**src/rtl/alu_issue_decode.sv**
```systemverilog
// RV32I decode/issue stage: decodes one instruction per cycle into ALU operands and function
// selects, forwards the ALU result into a dependent follower, and holds it until execute takes it.
module alu_issue_decode #(
  parameter int XLEN  = 32,
  parameter int CNT_W = 32
) (
  input  logic             clk,
  input  logic             rst,
  input  logic             if_valid,
  output logic             if_ready,
  input  logic [XLEN-1:0]  if_instr,
  input  logic [XLEN-1:0]  if_pc,
  output logic [4:0]       rs1_addr,
  output logic [4:0]       rs2_addr,
  input  logic [XLEN-1:0]  rs1_data,
  input  logic [XLEN-1:0]  rs2_data,
  input  logic [XLEN-1:0]  alu_result,
  input  logic             flush,
  output logic             out_valid,
  input  logic             out_ready,
  output logic [XLEN-1:0]  alu_in1,
  output logic [XLEN-1:0]  alu_in2,
  output logic [2:0]       alu_func3,
  output logic [6:0]       alu_func7,
  output logic [4:0]       rd,
  output logic             wb_en,
  output logic             illegal,
  output logic [CNT_W-1:0] issued_count
);

  localparam logic [6:0] OPC_OP     = 7'b0110011;
  localparam logic [6:0] OPC_OP_IMM = 7'b0010011;
  localparam logic [6:0] OPC_LUI    = 7'b0110111;
  localparam logic [6:0] OPC_AUIPC  = 7'b0010111;
  localparam logic [6:0] F7_BASE    = 7'b0000000;
  localparam logic [6:0] F7_ALT     = 7'b0100000;
  localparam logic [2:0] F3_ADD     = 3'b000;
  localparam logic [2:0] F3_SLL     = 3'b001;
  localparam logic [2:0] F3_SR      = 3'b101;

  logic             out_valid_q, out_valid_d;
  logic [XLEN-1:0]  alu_in1_q, alu_in1_d;
  logic [XLEN-1:0]  alu_in2_q, alu_in2_d;
  logic [2:0]       alu_func3_q, alu_func3_d;
  logic [6:0]       alu_func7_q, alu_func7_d;
  logic [4:0]       rd_q, rd_d;
  logic             wb_en_q, wb_en_d;
  logic             illegal_q, illegal_d;
  logic [CNT_W-1:0] issued_count_q, issued_count_d;

  logic [6:0]      opcode;
  logic [2:0]      funct3;
  logic [6:0]      funct7;
  logic [XLEN-1:0] imm_i;
  logic [XLEN-1:0] imm_u;
  logic [XLEN-1:0] shamt;
  logic            accept;
  logic            consume;
  logic            fwd_rs1;
  logic            fwd_rs2;
  logic [XLEN-1:0] src1;
  logic [XLEN-1:0] src2;

  logic [XLEN-1:0] dec_in1;
  logic [XLEN-1:0] dec_in2;
  logic [2:0]      dec_func3;
  logic [6:0]      dec_func7;
  logic            dec_illegal;
  logic [4:0]      dec_rd;
  logic            dec_wb_en;

  assign opcode   = if_instr[6:0];
  assign funct3   = if_instr[14:12];
  assign funct7   = if_instr[31:25];
  assign rs1_addr = if_instr[19:15];
  assign rs2_addr = if_instr[24:20];
  assign imm_i    = XLEN'($signed(if_instr[31:20]));
  assign imm_u    = XLEN'($signed({if_instr[31:12], 12'b0}));
  assign shamt    = XLEN'(if_instr[24:20]);

  assign if_ready = !out_valid_q || out_ready;
  assign accept   = if_valid && if_ready && !flush;
  assign consume  = out_valid_q && out_ready;

  // The held op writes the regfile at the same edge its follower is accepted, so the
  // follower must take the ALU result instead of the stale regfile read.
  always_comb begin
    fwd_rs1 = accept && consume && wb_en_q && (rd_q != 5'd0) && (rd_q == rs1_addr);
    fwd_rs2 = accept && consume && wb_en_q && (rd_q != 5'd0) && (rd_q == rs2_addr);
    src1    = fwd_rs1 ? alu_result : rs1_data;
    src2    = fwd_rs2 ? alu_result : rs2_data;
  end

  always_comb begin
    dec_in1     = '0;
    dec_in2     = '0;
    dec_func3   = F3_ADD;
    dec_func7   = F7_BASE;
    dec_illegal = 1'b0;
    dec_rd      = if_instr[11:7];
    case (opcode)
      OPC_OP: begin
        dec_in1     = src1;
        dec_in2     = src2;
        dec_func3   = funct3;
        dec_func7   = funct7;
        dec_illegal = !((funct7 == F7_BASE) ||
                        ((funct7 == F7_ALT) && ((funct3 == F3_ADD) || (funct3 == F3_SR))));
      end
      OPC_OP_IMM: begin
        dec_in1   = src1;
        dec_func3 = funct3;
        if ((funct3 == F3_SLL) || (funct3 == F3_SR)) begin
          dec_in2     = shamt;
          dec_func7   = ((funct3 == F3_SR) && if_instr[30]) ? F7_ALT : F7_BASE;
          dec_illegal = !((funct7 == F7_BASE) || ((funct3 == F3_SR) && (funct7 == F7_ALT)));
        end else begin
          dec_in2 = imm_i;
        end
      end
      OPC_LUI: begin
        dec_in2 = imm_u;
      end
      OPC_AUIPC: begin
        dec_in1 = if_pc;
        dec_in2 = imm_u;
      end
      default: begin
        dec_illegal = 1'b1;
      end
    endcase
    // Illegal ops carry no operands; execute only needs the illegal flag to trap.
    if (dec_illegal) begin
      dec_in1   = '0;
      dec_in2   = '0;
      dec_func3 = F3_ADD;
      dec_func7 = F7_BASE;
    end
    dec_wb_en = !dec_illegal && (dec_rd != 5'd0);
  end

  always_comb begin
    alu_in1_d      = alu_in1_q;
    alu_in2_d      = alu_in2_q;
    alu_func3_d    = alu_func3_q;
    alu_func7_d    = alu_func7_q;
    rd_d           = rd_q;
    wb_en_d        = wb_en_q;
    illegal_d      = illegal_q;
    out_valid_d    = out_valid_q;
    issued_count_d = issued_count_q + (consume ? CNT_W'(1) : CNT_W'(0));
    if (flush) begin
      out_valid_d = 1'b0;
    end else if (accept) begin
      out_valid_d = 1'b1;
      alu_in1_d   = dec_in1;
      alu_in2_d   = dec_in2;
      alu_func3_d = dec_func3;
      alu_func7_d = dec_func7;
      rd_d        = dec_rd;
      wb_en_d     = dec_wb_en;
      illegal_d   = dec_illegal;
    end else if (out_ready) begin
      out_valid_d = 1'b0;
    end
  end

  always_ff @(posedge clk) begin
    if (rst) begin
      out_valid_q    <= 1'b0;
      alu_in1_q      <= '0;
      alu_in2_q      <= '0;
      alu_func3_q    <= '0;
      alu_func7_q    <= '0;
      rd_q           <= '0;
      wb_en_q        <= 1'b0;
      illegal_q      <= 1'b0;
      issued_count_q <= '0;
    end else begin
      out_valid_q    <= out_valid_d;
      alu_in1_q      <= alu_in1_d;
      alu_in2_q      <= alu_in2_d;
      alu_func3_q    <= alu_func3_d;
      alu_func7_q    <= alu_func7_d;
      rd_q           <= rd_d;
      wb_en_q        <= wb_en_d;
      illegal_q      <= illegal_d;
      issued_count_q <= issued_count_d;
    end
  end

  assign out_valid    = out_valid_q;
  assign alu_in1      = alu_in1_q;
  assign alu_in2      = alu_in2_q;
  assign alu_func3    = alu_func3_q;
  assign alu_func7    = alu_func7_q;
  assign rd           = rd_q;
  assign wb_en        = wb_en_q;
  assign illegal      = illegal_q;
  assign issued_count = issued_count_q;

endmodule

```
**config.mk**
```make
export PLATFORM = ihp-sg13g2
export DESIGN_NAME = alu_issue_decode
export DESIGN_NICKNAME = d
export VERILOG_FILES = /design/src/rtl/alu_issue_decode.sv
export SDC_FILE = /design/constraint.sdc
export NUM_CORES = 1
export LEC_CHECK = 0
export ABC_CLOCK_PERIOD_IN_PS = 2500
export BUFFER_PORTS_ARGS = -buffer_cell sg13g2_buf_2
export CELL_PAD_IN_SITES_DETAIL_PLACEMENT = 0
export CELL_PAD_IN_SITES_GLOBAL_PLACEMENT = 1
export CORE_ASPECT_RATIO = 1.5
export CORE_UTILIZATION = 41
export CTS_CLUSTER_DIAMETER = 40
export DETAILED_ROUTE_END_ITERATION = 7
export MAX_ROUTING_LAYER = Metal4
export PLACE_DENSITY = 0.95
export SLEW_MARGIN = 0
export SYNTH_ARGS = -nofsm -noshare
export SYNTH_HDL_FRONTEND = slang
export SYNTH_SLANG_ARGS = --single-unit
```
**constraint.sdc**
```tcl
create_clock -name clk -period 2.5 [get_ports clk]
set_input_delay 0.25 -clock clk [delete_from_list [all_inputs] [get_ports clk]]
set_output_delay 0.25 -clock clk [all_outputs]
set_load 0.05 [all_outputs]
```
; Yosys cells after proc, flatten, opt, wreduce, memory -nomap -nowiden
; Cells that the tools add are included.
[totals]
regBits = 114
in_bits = 165
output_inout_bits = 125
wordCells = 69
[classes]
add_sub_neg = 1
eq_ne = 9
n_mux = 18
n_bitwise = 1
n_reduce_logical = 31
[ops]
columns = operator, count
row1 = 32-bit two-way mux, 5
row2 = 32-bit case mux with 3 select lines, 1
row3 = 32-bit case mux with 2 select lines, 1
row4 = 32-bit by 1-bit adder with 32-bit output, 1
row5 = 7-bit by 6-bit equality test with 1-bit output (second input constant), 3
row6 = 7-bit by 5-bit equality test with 1-bit output (second input constant), 2
row7 = 7-bit case mux with 2 select lines, 1
row8 = 1-bit logical AND, 12
row9 = 6-bit two-way mux, 2
row10 = 5-bit equality test, 2
row11 = 5-bit nonzero test, 2
row12 = 7-bit logical NOT, 1
row13 = 7-bit two-way mux, 1
row14 = 3-bit two-way mux, 2
row15 = 2-bit OR reduction, 3
row16 = 1-bit logical NOT, 5
row17 = 1-bit logical OR, 5
row18 = 1-bit two-way mux, 4
row19 = 3-bit by 1-bit equality test with 1-bit output (second input constant), 1
row20 = 3-bit equality test (second input constant), 1
row21 = 3-bit logical NOT, 1
row22 = 1-bit case mux with 3 select lines, 1
row23 = 2-bit AND reduction, 1
row24 = 2-bit nonzero test, 1
row25 = 1-bit inverter, 1

; Depth between registers and ports, before layout
; Gate-level depths: netlist of run 1.
[logic_depth]
ltp_word = 11
mapped_depth = 10
depth_no_buf = 6

; Least setup slack after synthesis of run 1
; No wires, ideal clock.
[synth_path]
path_type = register -> register
startpoint = register out_valid_q, in the netlist out_valid
endpoint = register alu_in2_q[10], in the netlist alu_in2[10]
t_arrival_ps = 1424
required_time_ps = 2378
slack_ps = 954
stages_incl_launch_ff = 10
path_buffers = 3
synth_period_minus_slack_ps = 1546
path_cell_list = dfrbpq_1 nand2b_1 nand2_1 buf_4 or2_1 or3_1 buf_2 nand2b_1 buf_4 o21ai_1
[synth_between]
elab_chain_len = 11
[synth_rtl]
columns = element, line
row1 = start: declaration, 41  ; logic out_valid_q, out_valid_d;
row2 = start signal: assignment, 180  ; out_valid_q <= out_valid_d;
row3 = 1-bit logical NOT *, 81  ; assign if_ready = !out_valid_q || out_ready;
row4 = 1-bit logical OR *, 81
row5 = net if_ready, 10  ; output logic if_ready,
row6 = 1-bit logical AND * (2 in a row), 82  ; assign accept = if_valid && if_ready && !flush;
row7 = 1-bit logical AND (4 in a row), 89  ; fwd_rs2 = accept && consume && wb_en_q && (rd_q != 5'd0) && (rd_q == rs2_addr);
row8 = 32-bit two-way mux, 91  ; src2 = fwd_rs2 ? alu_result : rs2_data;
row9 = 32-bit case mux with 3 select lines, 101  ; case (opcode)
row10 = 32-bit two-way mux, 133  ; if (dec_illegal) begin
row11 = end signal: assignment, 182  ; alu_in2_q <= alu_in2_d;
row12 = end: declaration, 43  ; logic [XLEN-1:0] alu_in2_q, alu_in2_d;
; Mark *: on every way through the listed nets, which the timed path passes. The rest lies on a longest branch.
; A chain may end at the register's enable or synchronous reset.

; Worst setup path in the final report of run 1
[layout_path]
startpoint = register out_valid_q, in the netlist out_valid
endpoint = register alu_in2_q[14], in the netlist alu_in2[14]
[layout_between]
elab_chain_len = 11
[layout_rtl]
columns = element, line
row1 = 1-bit logical NOT, 81
row2 = 1-bit logical OR, 81
row3 = 1-bit logical AND (2 in a row), 82
row4 = 1-bit logical AND (4 in a row), 89
row5 = 32-bit two-way mux, 91
row6 = 32-bit case mux with 3 select lines, 101
row7 = 32-bit two-way mux, 133
; Parallel ways exist; a longest one is shown, timed or not.

==> qor.txt, run 1 <==
Longest Clk Path Bufs: 2
WP data required: 2.65 ns
# fillers: 1580
CP max stage delay: 0.40 ns
final setup vio count: 0
Post-Route WL: 32100 um
register bit total from synthesis: 108
Seq/Total Area, Yosys: 0.458
vias post-DR: 6426
Worst slew margin: 0.763
largest net degree at the start of global routing: 17
Final min period: 1.76 ns
sequential power share: 0.572
worst path cell trace: and2_1, nand3_1, nor4_2, buf_1, mux2_1, nand2_1, a221oi_1
cell area after layout: 15500 um2
final count of hold timing violations: 0
gpl congestion: 0.783
Setup WS pre-CTS: 0.600 ns
drt drc: 0
Initial Utilization: 0.414
Final ANT Viol Nets: 0
setup TNS: 0 ns
post-synthesis cell count: 743
hold_buf cts: 0
NetSw: 0.687 mW
XOR/XNOR Fraction of Synth Area: 0.0515
worst setup path class: reg2reg
total of max-cap violations: 0
slowest stage cell, crit path: nor4_2
clock slew at reported path FFs: 0.03 ns
CTS tree: done
RSZ-0062 raised after global routing: false
Routed wire per std cell: 27.7 um
Net Sw Frac: 0.167
Hold Crit Class: in2reg
final slew viol count: 0
Die X: 172 um
Row Count: 54
Final WS setup: 0.742 ns
max-fanout violation count: 1
Post-DP HPWL: 27200 um
Cell Pwr Density: 265 nW/um2
Post-CTS Resized: 0
CP arrival: 1.91 ns
Num Clock Sinks: 108
Clk pwr share: 0.359
worst skew pair latency: 0.31 ns
P&R area growth vs syn: 34.1%
cell leakage power: 857 nW
Post-Syn Area per Cell: 15.6 um2
drt pass-1 iters: 4
Die Ht: 241 um
# IOs: 290
most common cell after layout, fill and taps aside: buf_2
mux contribution to synthesized area: 0.0361
Worst R2R Setup Slack: 0.74 ns
vias in the first global route: 6803
placed cell area: 14700 um2
TritonCTS buffer count: 17
Compound-Gate Fraction of Synth Area: 0.188
highest-count cells in the layout ignoring fill and taps: buf_2, dfrbpq_1, tiehi
postcts setup bufs: 0
outcome: finished with violations
largest family of logic cells by synthesized area: compound AO/OA/AOI/OAI gates
part of the power in combinational logic: 0.069
Cell Area, Synth: 11600 um2
warnings from Yosys: 1
Max VDD drop: 0.00838 V
Final Non-Filler Cells: 1156
Least-Margin Pin Slew: 0.595 ns
Max H-tree Level: 4
Crit Path Max Fanout: 8
top_reg_cell synth: dfrbpq_1
via/cell ratio: 5.56
Die ar.: 41400 um2
Clock Root Buffer: buf_8
Final nets: 1319
fraction of layout cells with a size suffix above 1: 0.272
# Taps: 0
Internal: 3.42 mW
Max Fclk: 569 MHz
initial antenna violation count: 0
part of the cycle the worst path needs: 0.703
core area: 27900 um2
Final Power: 4.11 mW
port bufs: 283
clk_skew: 0.0104 ns
failing checks: max-fanout violations
total congestion overflow: 0
first-pass GRT wire length: 47700 um
simple-gate share of the synthesized area: 0.181
total track usage: 0.142
initial DRC count: 449
Crit. End Element: flop
Netlist cell types: 36
Worst setup SP type: flop
Antenna diodes: 0
Placed Instances: 1135
layout make-up:
type / instances / area (um2) / area share
flip-flops and latches: 108 / 5290 / 0.341
clock inverters: 4 / 21.8 / 0.00140
tie cells: 114 / 827 / 0.0533
multi-input cells: 516 / 5280 / 0.340
clock buffers: 17 / 749 / 0.0483
repair buffers: 355 / 3120 / 0.201
inverters: 42 / 229 / 0.0147
sequential cells by signal (all words and copies together), names as in the netlist:
signal	count
illegal	1
wb_en	1
alu_in2	32
issued_count	32
alu_in1	32
rd	5
alu_func7	1
alu_func3	3
out_valid	1
routing by layer:
metal	GRT usage	up-vias	routed length (um)
Metal1	-	3369	-
Metal5	-	-	0
Metal3	0.165	123	14400
Metal4	0	0	944
Metal2	0.257	2934	16700
power by group through the flow:
stage                     logic [mW]  clock network, mW  registers [mW]
final                          0.286               1.48            2.35
after global routing           0.314               1.57            2.35
after CTS                      0.282               1.51            2.35
after detailed placement       0.281                  0            2.37
after global placement         0.278                  0            2.37
after floorplan                0.133                  0            2.38
stage by stage:
| step | utilization | hold slack [ns] |
|---|---|---|
| 4_1_cts | 0.555 | 0.0773 |
| 3_5_place_dp | 0.528 | 0.288 |
| 5_1_grt | 0.555 | 0.0571 |
| 3_3_place_gp | 0.528 | 0.279 |
| 6_report | 0.555 | 0.0898 |
| 2_1_floorplan | - | 0.309 |
worst max-delay path, delay by kind of cell (launching register included):
| family | cells | cell delay, ns |
|---|---|---|
| simple gates | 4 | 0.82 |
| flops | 1 | 0.21 |
| mux | 1 | 0.16 |
| compound gates | 1 | 0.13 |
| buf+inv | 1 | 0.30 |
kinds of logic (layout without fill, tap and decap cells):
group | count (synthesis) | count (layout)
AND/OR/NAND/NOR | 246 | 246
AO/OA/AOI/OAI | 206 | 206
buffers and inverters | 117 | 418
flip-flops | 108 | 108
XOR/XNOR | 41 | 41
multiplexers | 23 | 23
other | 2 | 114
worst paths after layout:
kind               startpoint          end  cells past startpoint
setup reg to reg    out_valid  alu_in2[14]                      7
setup / recovery    out_valid  alu_in2[14]                      7
hold reg to reg   alu_in2[11]  alu_in2[11]                      2
hold / removal          flush    out_valid                      2
synthesized netlist by cell type, types with 2 or more instances:
| master | count | share of area |
|---|---|---|
| buf_2 | 15 | 0.012 |
| or2_1 | 3 | 0.0024 |
| buf_4 | 4 | 0.0050 |
| a22oi_1 | 19 | 0.018 |
| mux2_1 | 23 | 0.036 |
| xor2_1 | 19 | 0.024 |
| or3_1 | 3 | 0.0033 |
| inv_1 | 42 | 0.020 |
| nor3_1 | 4 | 0.0031 |
| a21oi_1 | 89 | 0.070 |
| and2_1 | 8 | 0.0063 |
| nor4_1 | 5 | 0.0047 |
| nand3b_1 | 2 | 0.0022 |
| o21ai_1 | 48 | 0.038 |
| a221oi_1 | 49 | 0.062 |
| nand2b_1 | 4 | 0.0031 |
| and4_1 | 5 | 0.0063 |
| nand4_1 | 8 | 0.0075 |
| dfrbpq_1 | 108 | 0.46 |
| nor2b_1 | 17 | 0.013 |
| nand3_1 | 18 | 0.014 |
| buf_1 | 48 | 0.030 |
| nor4_2 | 4 | 0.0075 |
| buf_8 | 7 | 0.014 |
| nand2_1 | 95 | 0.060 |
| nor2_1 | 64 | 0.040 |
| xnor2_1 | 22 | 0.028 |
| nor2b_2 | 2 | 0.0022 |
(Power assumes the default switching activity.)
==> run 2: changes to the inputs <==
Settings changed: ABC_CLOCK_PERIOD_IN_PS 2500 to 1500, CORE_UTILIZATION 41 to 34, PLACE_DENSITY 0.95 to 0.85.
Clock period 2.5 ns to 1.5 ns, I/O delays scaled along.
==> qor.txt, run 2 (synthesis results as in run 1) <==
footprint of the multi-input gates: 5310 um2 (was 5280 um2)
CTS tree: done (unchanged)
initial antenna violation count: 0 (unchanged)
Worst setup SP type: flop (unchanged)
clock slew at reported path FFs: 0.03 ns (about the same)
drt pass-1 iters: 5 (was 4)
Num Clock Sinks: 108 (unchanged)
setup TNS: 0 ns (unchanged)
P&R area growth vs syn: 40.7% (was 34.1%)
WP data required: 1.68 ns (was 2.65 ns)
Longest Clk Path Bufs: 2 (unchanged)
launch point of the worst path: issued_count[1] (was out_valid)
CP bufs+invs: 1 (unchanged)
Cell Pwr Density: 432 nW/um2 (was 265 nW/um2)
final setup vio count: 0 (unchanged)
Fin Hold WS: 0.0284 ns (was 0.0898 ns)
TritonCTS buffer count: 17 (unchanged)
failing checks: max-fanout violations (unchanged)
slowest stage cell, crit path: and4_2 (was nor4_2)
drt drc: 0 (unchanged)
# IOs: 290 (unchanged)
part of the cycle the worst path needs: 0.949 (was 0.703)
RSZ-0062 raised after global routing: true (was false)
Hold Path Stages: 3 (was 2)
Final Non-Filler Cells: 1209 (was 1156)
vias in the first global route: 7010 (was 6803)
port bufs: 283 (unchanged)
Max Fclk: 702 MHz (was 569 MHz)
Final WS setup: 0.0760 ns (was 0.742 ns)
Routed wire per std cell: 29.1 um (was 27.7 um)
Post-Route WL: 35200 um (was 32100 um)
via/cell ratio: 5.48 (was 5.56)
# fillers: 2051 (was 1580)
clk_skew: 0.0137 ns (was 0.0104 ns)
Final nets: 1362 (was 1319)
outcome: finished with violations (unchanged)
Final min period: 1.42 ns (was 1.76 ns)
core area: 33500 um2 (was 27900 um2)
Critical Path Stages: 7 (unchanged)
Die X: 186 um (was 172 um)
delay-heaviest family, CP: simple AND/OR/NAND/NOR gates (unchanged)
Metal2 usage: 0.233 (was 0.257)
max-fanout violation count: 1 (unchanged)
Placed Instances: 1168 (was 1135)
Setup WS pre-CTS: -0.0978 ns (was 0.600 ns)
final slew viol count: 0 (unchanged)
# Taps: 0 (unchanged)
total of max-cap violations: 0 (unchanged)
total congestion overflow: 0 (unchanged)
Row Count: 59 (was 54)
crit-path most repeated cell: nand4_1
CP max stage delay: 0.29 ns (was 0.40 ns)
Clock Root Buffer: buf_8 (unchanged)
vias post-DR: 6625 (was 6426)
cell leakage power: 1160 nW (was 857 nW)
Antenna diodes: 0 (unchanged)
Max VDD drop: 0.00836 V (was 0.00838 V)
Initial Utilization: 0.345 (was 0.414)
Crit Path Max Fanout: 8 (unchanged)
Worst R2R Setup Slack: 0.08 ns (was 0.74 ns)
GRT Max-Usage Layer: Metal2 (unchanged)
Post-DP HPWL: 29900 um (was 27200 um)
r2r startpoint: issued_count[1] (was out_valid)
most common cell after layout, fill and taps aside: buf_2 (unchanged)
Hold Crit Class: in2reg (unchanged)
grt Metal3 use: 0.147 (was 0.165)
beginning of the worst hold path: if_valid (was flush)
worst skew pair latency: 0.31 ns (about the same)
largest net degree at the start of global routing: 17 (unchanged)
highest-count cells in the layout ignoring fill and taps: buf_2, tiehi, dfrbpq_1 (was buf_2, dfrbpq_1, tiehi)
Metal4 GRT Util: 0.0107 (was 0)
Final ANT Viol Nets: 0 (unchanged)
Reg2Reg Depth: 7 (unchanged)
Die ar.: 48400 um2 (was 41400 um2)
final count of hold timing violations: 0 (unchanged)
Crit. End Element: flop (unchanged)
initial DRC count: 409 (was 449)
register area: 5300 um2 (was 5290 um2)
gpl congestion: 0.743 (was 0.783)
Die Ht: 261 um (was 241 um)
Worst slew margin: 0.879 (was 0.763)
first-pass GRT wire length: 51100 um (was 47700 um)
fraction of layout cells with a size suffix above 1: 0.293 (was 0.272)
worst path cell trace: nand4_1, nor4_2, and4_2, buf_8, nand4_1, xor2_1, nor2_2 (was and2_1, nand3_1, nor4_2, buf_1, mux2_1, nand2_1, a221oi_1)
Least-Margin Pin Slew: 0.304 ns (was 0.595 ns)
total track usage: 0.131 (was 0.142)
worst setup path class: reg2reg (unchanged)
Max H-tree Level: 4 (unchanged)
CP arrival: 1.60 ns (was 1.91 ns)
## run 2: cell types whose count changed in the layout (fill, tap and decap cells not counted), moves of 5 or more
cell / change
buf_1: +25
buf_4: +9
dfrbpq_1: -5
dfrbpq_2: +5
buf_8: +10
buf_2: +6
## run 2: final timing paths
check                          end
setup / recovery  issued_count[25]
hold / removal           out_valid
setup reg to reg  issued_count[25]
hold reg to reg        alu_in2[11]
## run 2: timing repair
item / CTS / global route
hold buffers: 1 / 0
gates cloned: 0 / 0
pin swaps: 3 / 11
endpoints found under the setup margin: 24 / 49
resized for setup: 5 / 13
endpoints found under the hold margin: 1 / 0
setup buffers: 2 / 8
## run 2: layout make-up
type | count | area share
Sequential cell | 108 | 0.326
Tie cell | 114 | 0.0509
Multi-Input combinational cell | 516 | 0.327
Timing Repair Buffer | 398 | 0.231
Clock buffer | 27 | 0.0505
Clock inverter | 4 | 0.00134
Inverter | 42 | 0.0141
## run 2: through the flow
| step | utilization | instance area (um2) | power [mW] |
|---|---|---|---|
| floorplan | - | 12400 | 4.19 |
| global placement | 0.455 | 15300 | 4.46 |
| detailed placement | 0.456 | 15300 | 4.46 |
| CTS | 0.482 | 16100 | 7.07 |
| global route | 0.485 | 16300 | 7.24 |
| finish | 0.485 | 16300 | 7.02 |
## run 2: tightest hold or removal path, delay by kind of cell
| kind | cells | cell delay [ns] |
|---|---|---|
| buffers and inverters | 1 | 0.06 |
| and+or+nand+nor | 2 | 0.08 |
## run 2: per-layer routing
metal | routed length [um] | part of all wire | up-vias
Metal5 | 0 | 0 | -
Metal2 | 18200 | 0.52 | 2971
Metal4 | 1970 | 0.056 | 0
Metal3 | 14900 | 0.42 | 183
Metal1 | - | - | 3471
## run 2: power by group
group	total [mW]	switching, mW	internal (mW)
clock network	2.58	0.901	1.68
logic	0.521	0.307	0.214
registers	3.92	0.00769	3.91
total	7.02	1.22	5.80
==> run 3: changes to the inputs <==
==> constraint.sdc (replaced) <==
create_clock -name clk -period 1.5 [get_ports clk]
set_input_delay 0.15 -clock clk [delete_from_list [all_inputs] [get_ports clk]]
set_output_delay 0.15 -clock clk [all_outputs]
set_load 0.02 [all_outputs]
==> qor.txt, run 3 (synthesis results as in run 1) <==
final slew viol count: 0 (unchanged)
footprint of the multi-input gates: 5290 um2 (was 5310 um2)
Post-Route WL: 34600 um (was 35200 um)
final setup vio count: 0 (unchanged)
Final nets: 1358 (was 1362)
CP max stage delay: 0.20 ns (was 0.29 ns)
WP data required: 1.68 ns (about the same)
TritonCTS buffer count: 17 (unchanged)
port bufs: 283 (unchanged)
final count of hold timing violations: 0 (unchanged)
Max VDD drop: 0.00838 V (was 0.00836 V)
Max H-tree Level: 4 (unchanged)
Setup WS pre-CTS: -0.0729 ns (was -0.0978 ns)
first-pass GRT wire length: 50300 um (was 51100 um)
initial antenna violation count: 0 (unchanged)
slowest stage cell, crit path: dfrbpq_2 (was and4_2)
Die X: 186 um (unchanged)
Final ANT Viol Nets: 0 (unchanged)
worst path cell trace: and2_1, nand3_1, buf_2, nor4_2, buf_2, buf_1, buf_1, mux2_1, a22oi_1, o21ai_1 (was nand4_1, nor4_2, and4_2, buf_8, nand4_1, xor2_1, nor2_2)
vias in the first global route: 6888 (was 7010)
drt drc: 0 (unchanged)
total track usage: 0.129 (was 0.131)
RSZ-0062 raised after global routing: true (unchanged)
Hold Crit Class: in2reg (unchanged)
largest net degree at the start of global routing: 17 (unchanged)
Crit. End Element: flop (unchanged)
cell leakage power: 1170 nW (was 1160 nW)
most common cell after layout, fill and taps aside: buf_2 (unchanged)
Die Ht: 261 um (unchanged)
Final WS setup: 0.0732 ns (was 0.0760 ns)
drt pass-1 iters: 5 (unchanged)
Post-DP HPWL: 29400 um (was 29900 um)
Routed wire per std cell: 29.0 um (was 29.1 um)
CP arrival: 1.61 ns (was 1.60 ns)
post-layout util: 0.479 (was 0.485)
highest-count cells in the layout ignoring fill and taps: buf_2, tiehi, dfrbpq_1 (unchanged)
failing checks: max-fanout violations (unchanged)
CTS tree: done (unchanged)
Longest Clk Path Bufs: 2 (unchanged)
core area: 33500 um2 (unchanged)
Die ar.: 48400 um2 (unchanged)
max-fanout violation count: 1 (unchanged)
Crit Path Max Fanout: 4 (was 8)
initial DRC count: 337 (was 409)
Cell Pwr Density: 428 nW/um2 (was 432 nW/um2)
clk_skew: 0.00800 ns (was 0.0137 ns)
total congestion overflow: 0 (unchanged)
register area: 5290 um2 (was 5300 um2)
Worst R2R Setup Slack: 0.07 ns (was 0.08 ns)
clock slew at reported path FFs: 0.03 ns (about the same)
Worst setup SP type: flop (unchanged)
Placed Instances: 1169 (was 1168)
vias post-DR: 6625 (unchanged)
# Taps: 0 (unchanged)
worst skew pair latency: 0.30 ns (was 0.31 ns)
Row Count: 59 (unchanged)
Worst slew margin: 0.879 (about the same)
via/cell ratio: 5.54 (was 5.48)
# fillers: 2061 (was 2051)
outcome: finished with violations (unchanged)
# IOs: 290 (unchanged)
P&R area growth vs syn: 38.7% (was 40.7%)
part of the cycle the worst path needs: 0.951 (was 0.949)
gpl congestion: 0.726 (was 0.743)
Num Clock Sinks: 108 (unchanged)
fraction of layout cells with a size suffix above 1: 0.295 (was 0.293)
Final Non-Filler Cells: 1195 (was 1209)
Antenna diodes: 0 (unchanged)
Least-Margin Pin Slew: 0.303 ns (was 0.304 ns)
Final min period: 1.43 ns (was 1.42 ns)
setup TNS: 0 ns (unchanged)
total of max-cap violations: 0 (unchanged)
Max Fclk: 701 MHz (was 702 MHz)
Initial Utilization: 0.345 (unchanged)
Clock Root Buffer: buf_8 (unchanged)
worst setup path class: reg2reg (unchanged)
==> run 3: final cells by class <==
type	instances	share of cell area
flip-flops and latches	108	0.330
multi-input cells	516	0.330
repair buffers	394	0.226
tie cells	114	0.0516
clock buffers	17	0.0467
inverters	42	0.0143
clock inverters	4	0.00136
==> run 3: through the flow <==
| step | cell area (um2) | power, mW | hold WS (ns) |
|---|---|---|---|
| final | 16000 | 6.87 | 0.0347 |
| after global routing | 16000 | 7.07 | 0.0162 |
| after CTS | 16000 | 6.91 | 0.0155 |
| after detailed placement | 15200 | 4.42 | 0.282 |
| after global placement | 15200 | 4.42 | 0.276 |
| after floorplan | 12400 | 4.16 | 0.209 |
==> run 3: final timing paths <==
kind	start	to	depth (start not counted)
setup / recovery	out_valid	alu_in1[30]	10
hold / removal	if_instr[11]	rd[4]	3
setup reg to reg	out_valid	alu_in1[30]	10
hold reg to reg	alu_in2[11]	alu_in2[11]	2
==> run 3: per-layer routing <==
layer   global-route usage  share of wire  vias to the layer above  wire, um
Metal4             0.00349          0.039                        0      1330
Metal5                   -              0                        -         0
Metal2               0.232           0.52                     3008     18100
Metal3               0.147           0.44                      164     15100
Metal1                   -              -                     3453         -
==> run 3: power breakdown <==
group | total, mW | switching (mW) | internal (mW)
logic | 0.481 | 0.273 | 0.209
registers | 3.92 | 0.00675 | 3.91
clock network | 2.47 | 0.863 | 1.61
total | 6.87 | 1.14 | 5.72
==> run 3: critical path, delay by kind of cell (launching register included) <==
| kind | cells | cell delay (ns) |
|---|---|---|
| mux | 1 | 0.16 |
| flops | 1 | 0.20 |
| compound gates | 2 | 0.18 |
| simple gates | 3 | 0.38 |
| buf+inv | 4 | 0.39 |
==> run 3: repair_timing <==
action	in CTS	in global routing
gates resized for setup	1	11
hold buffers	1	0
setup buffers	0	4
setup endpoints to repair	27	57
hold endpoints to repair	1	0
pin swaps	0	7
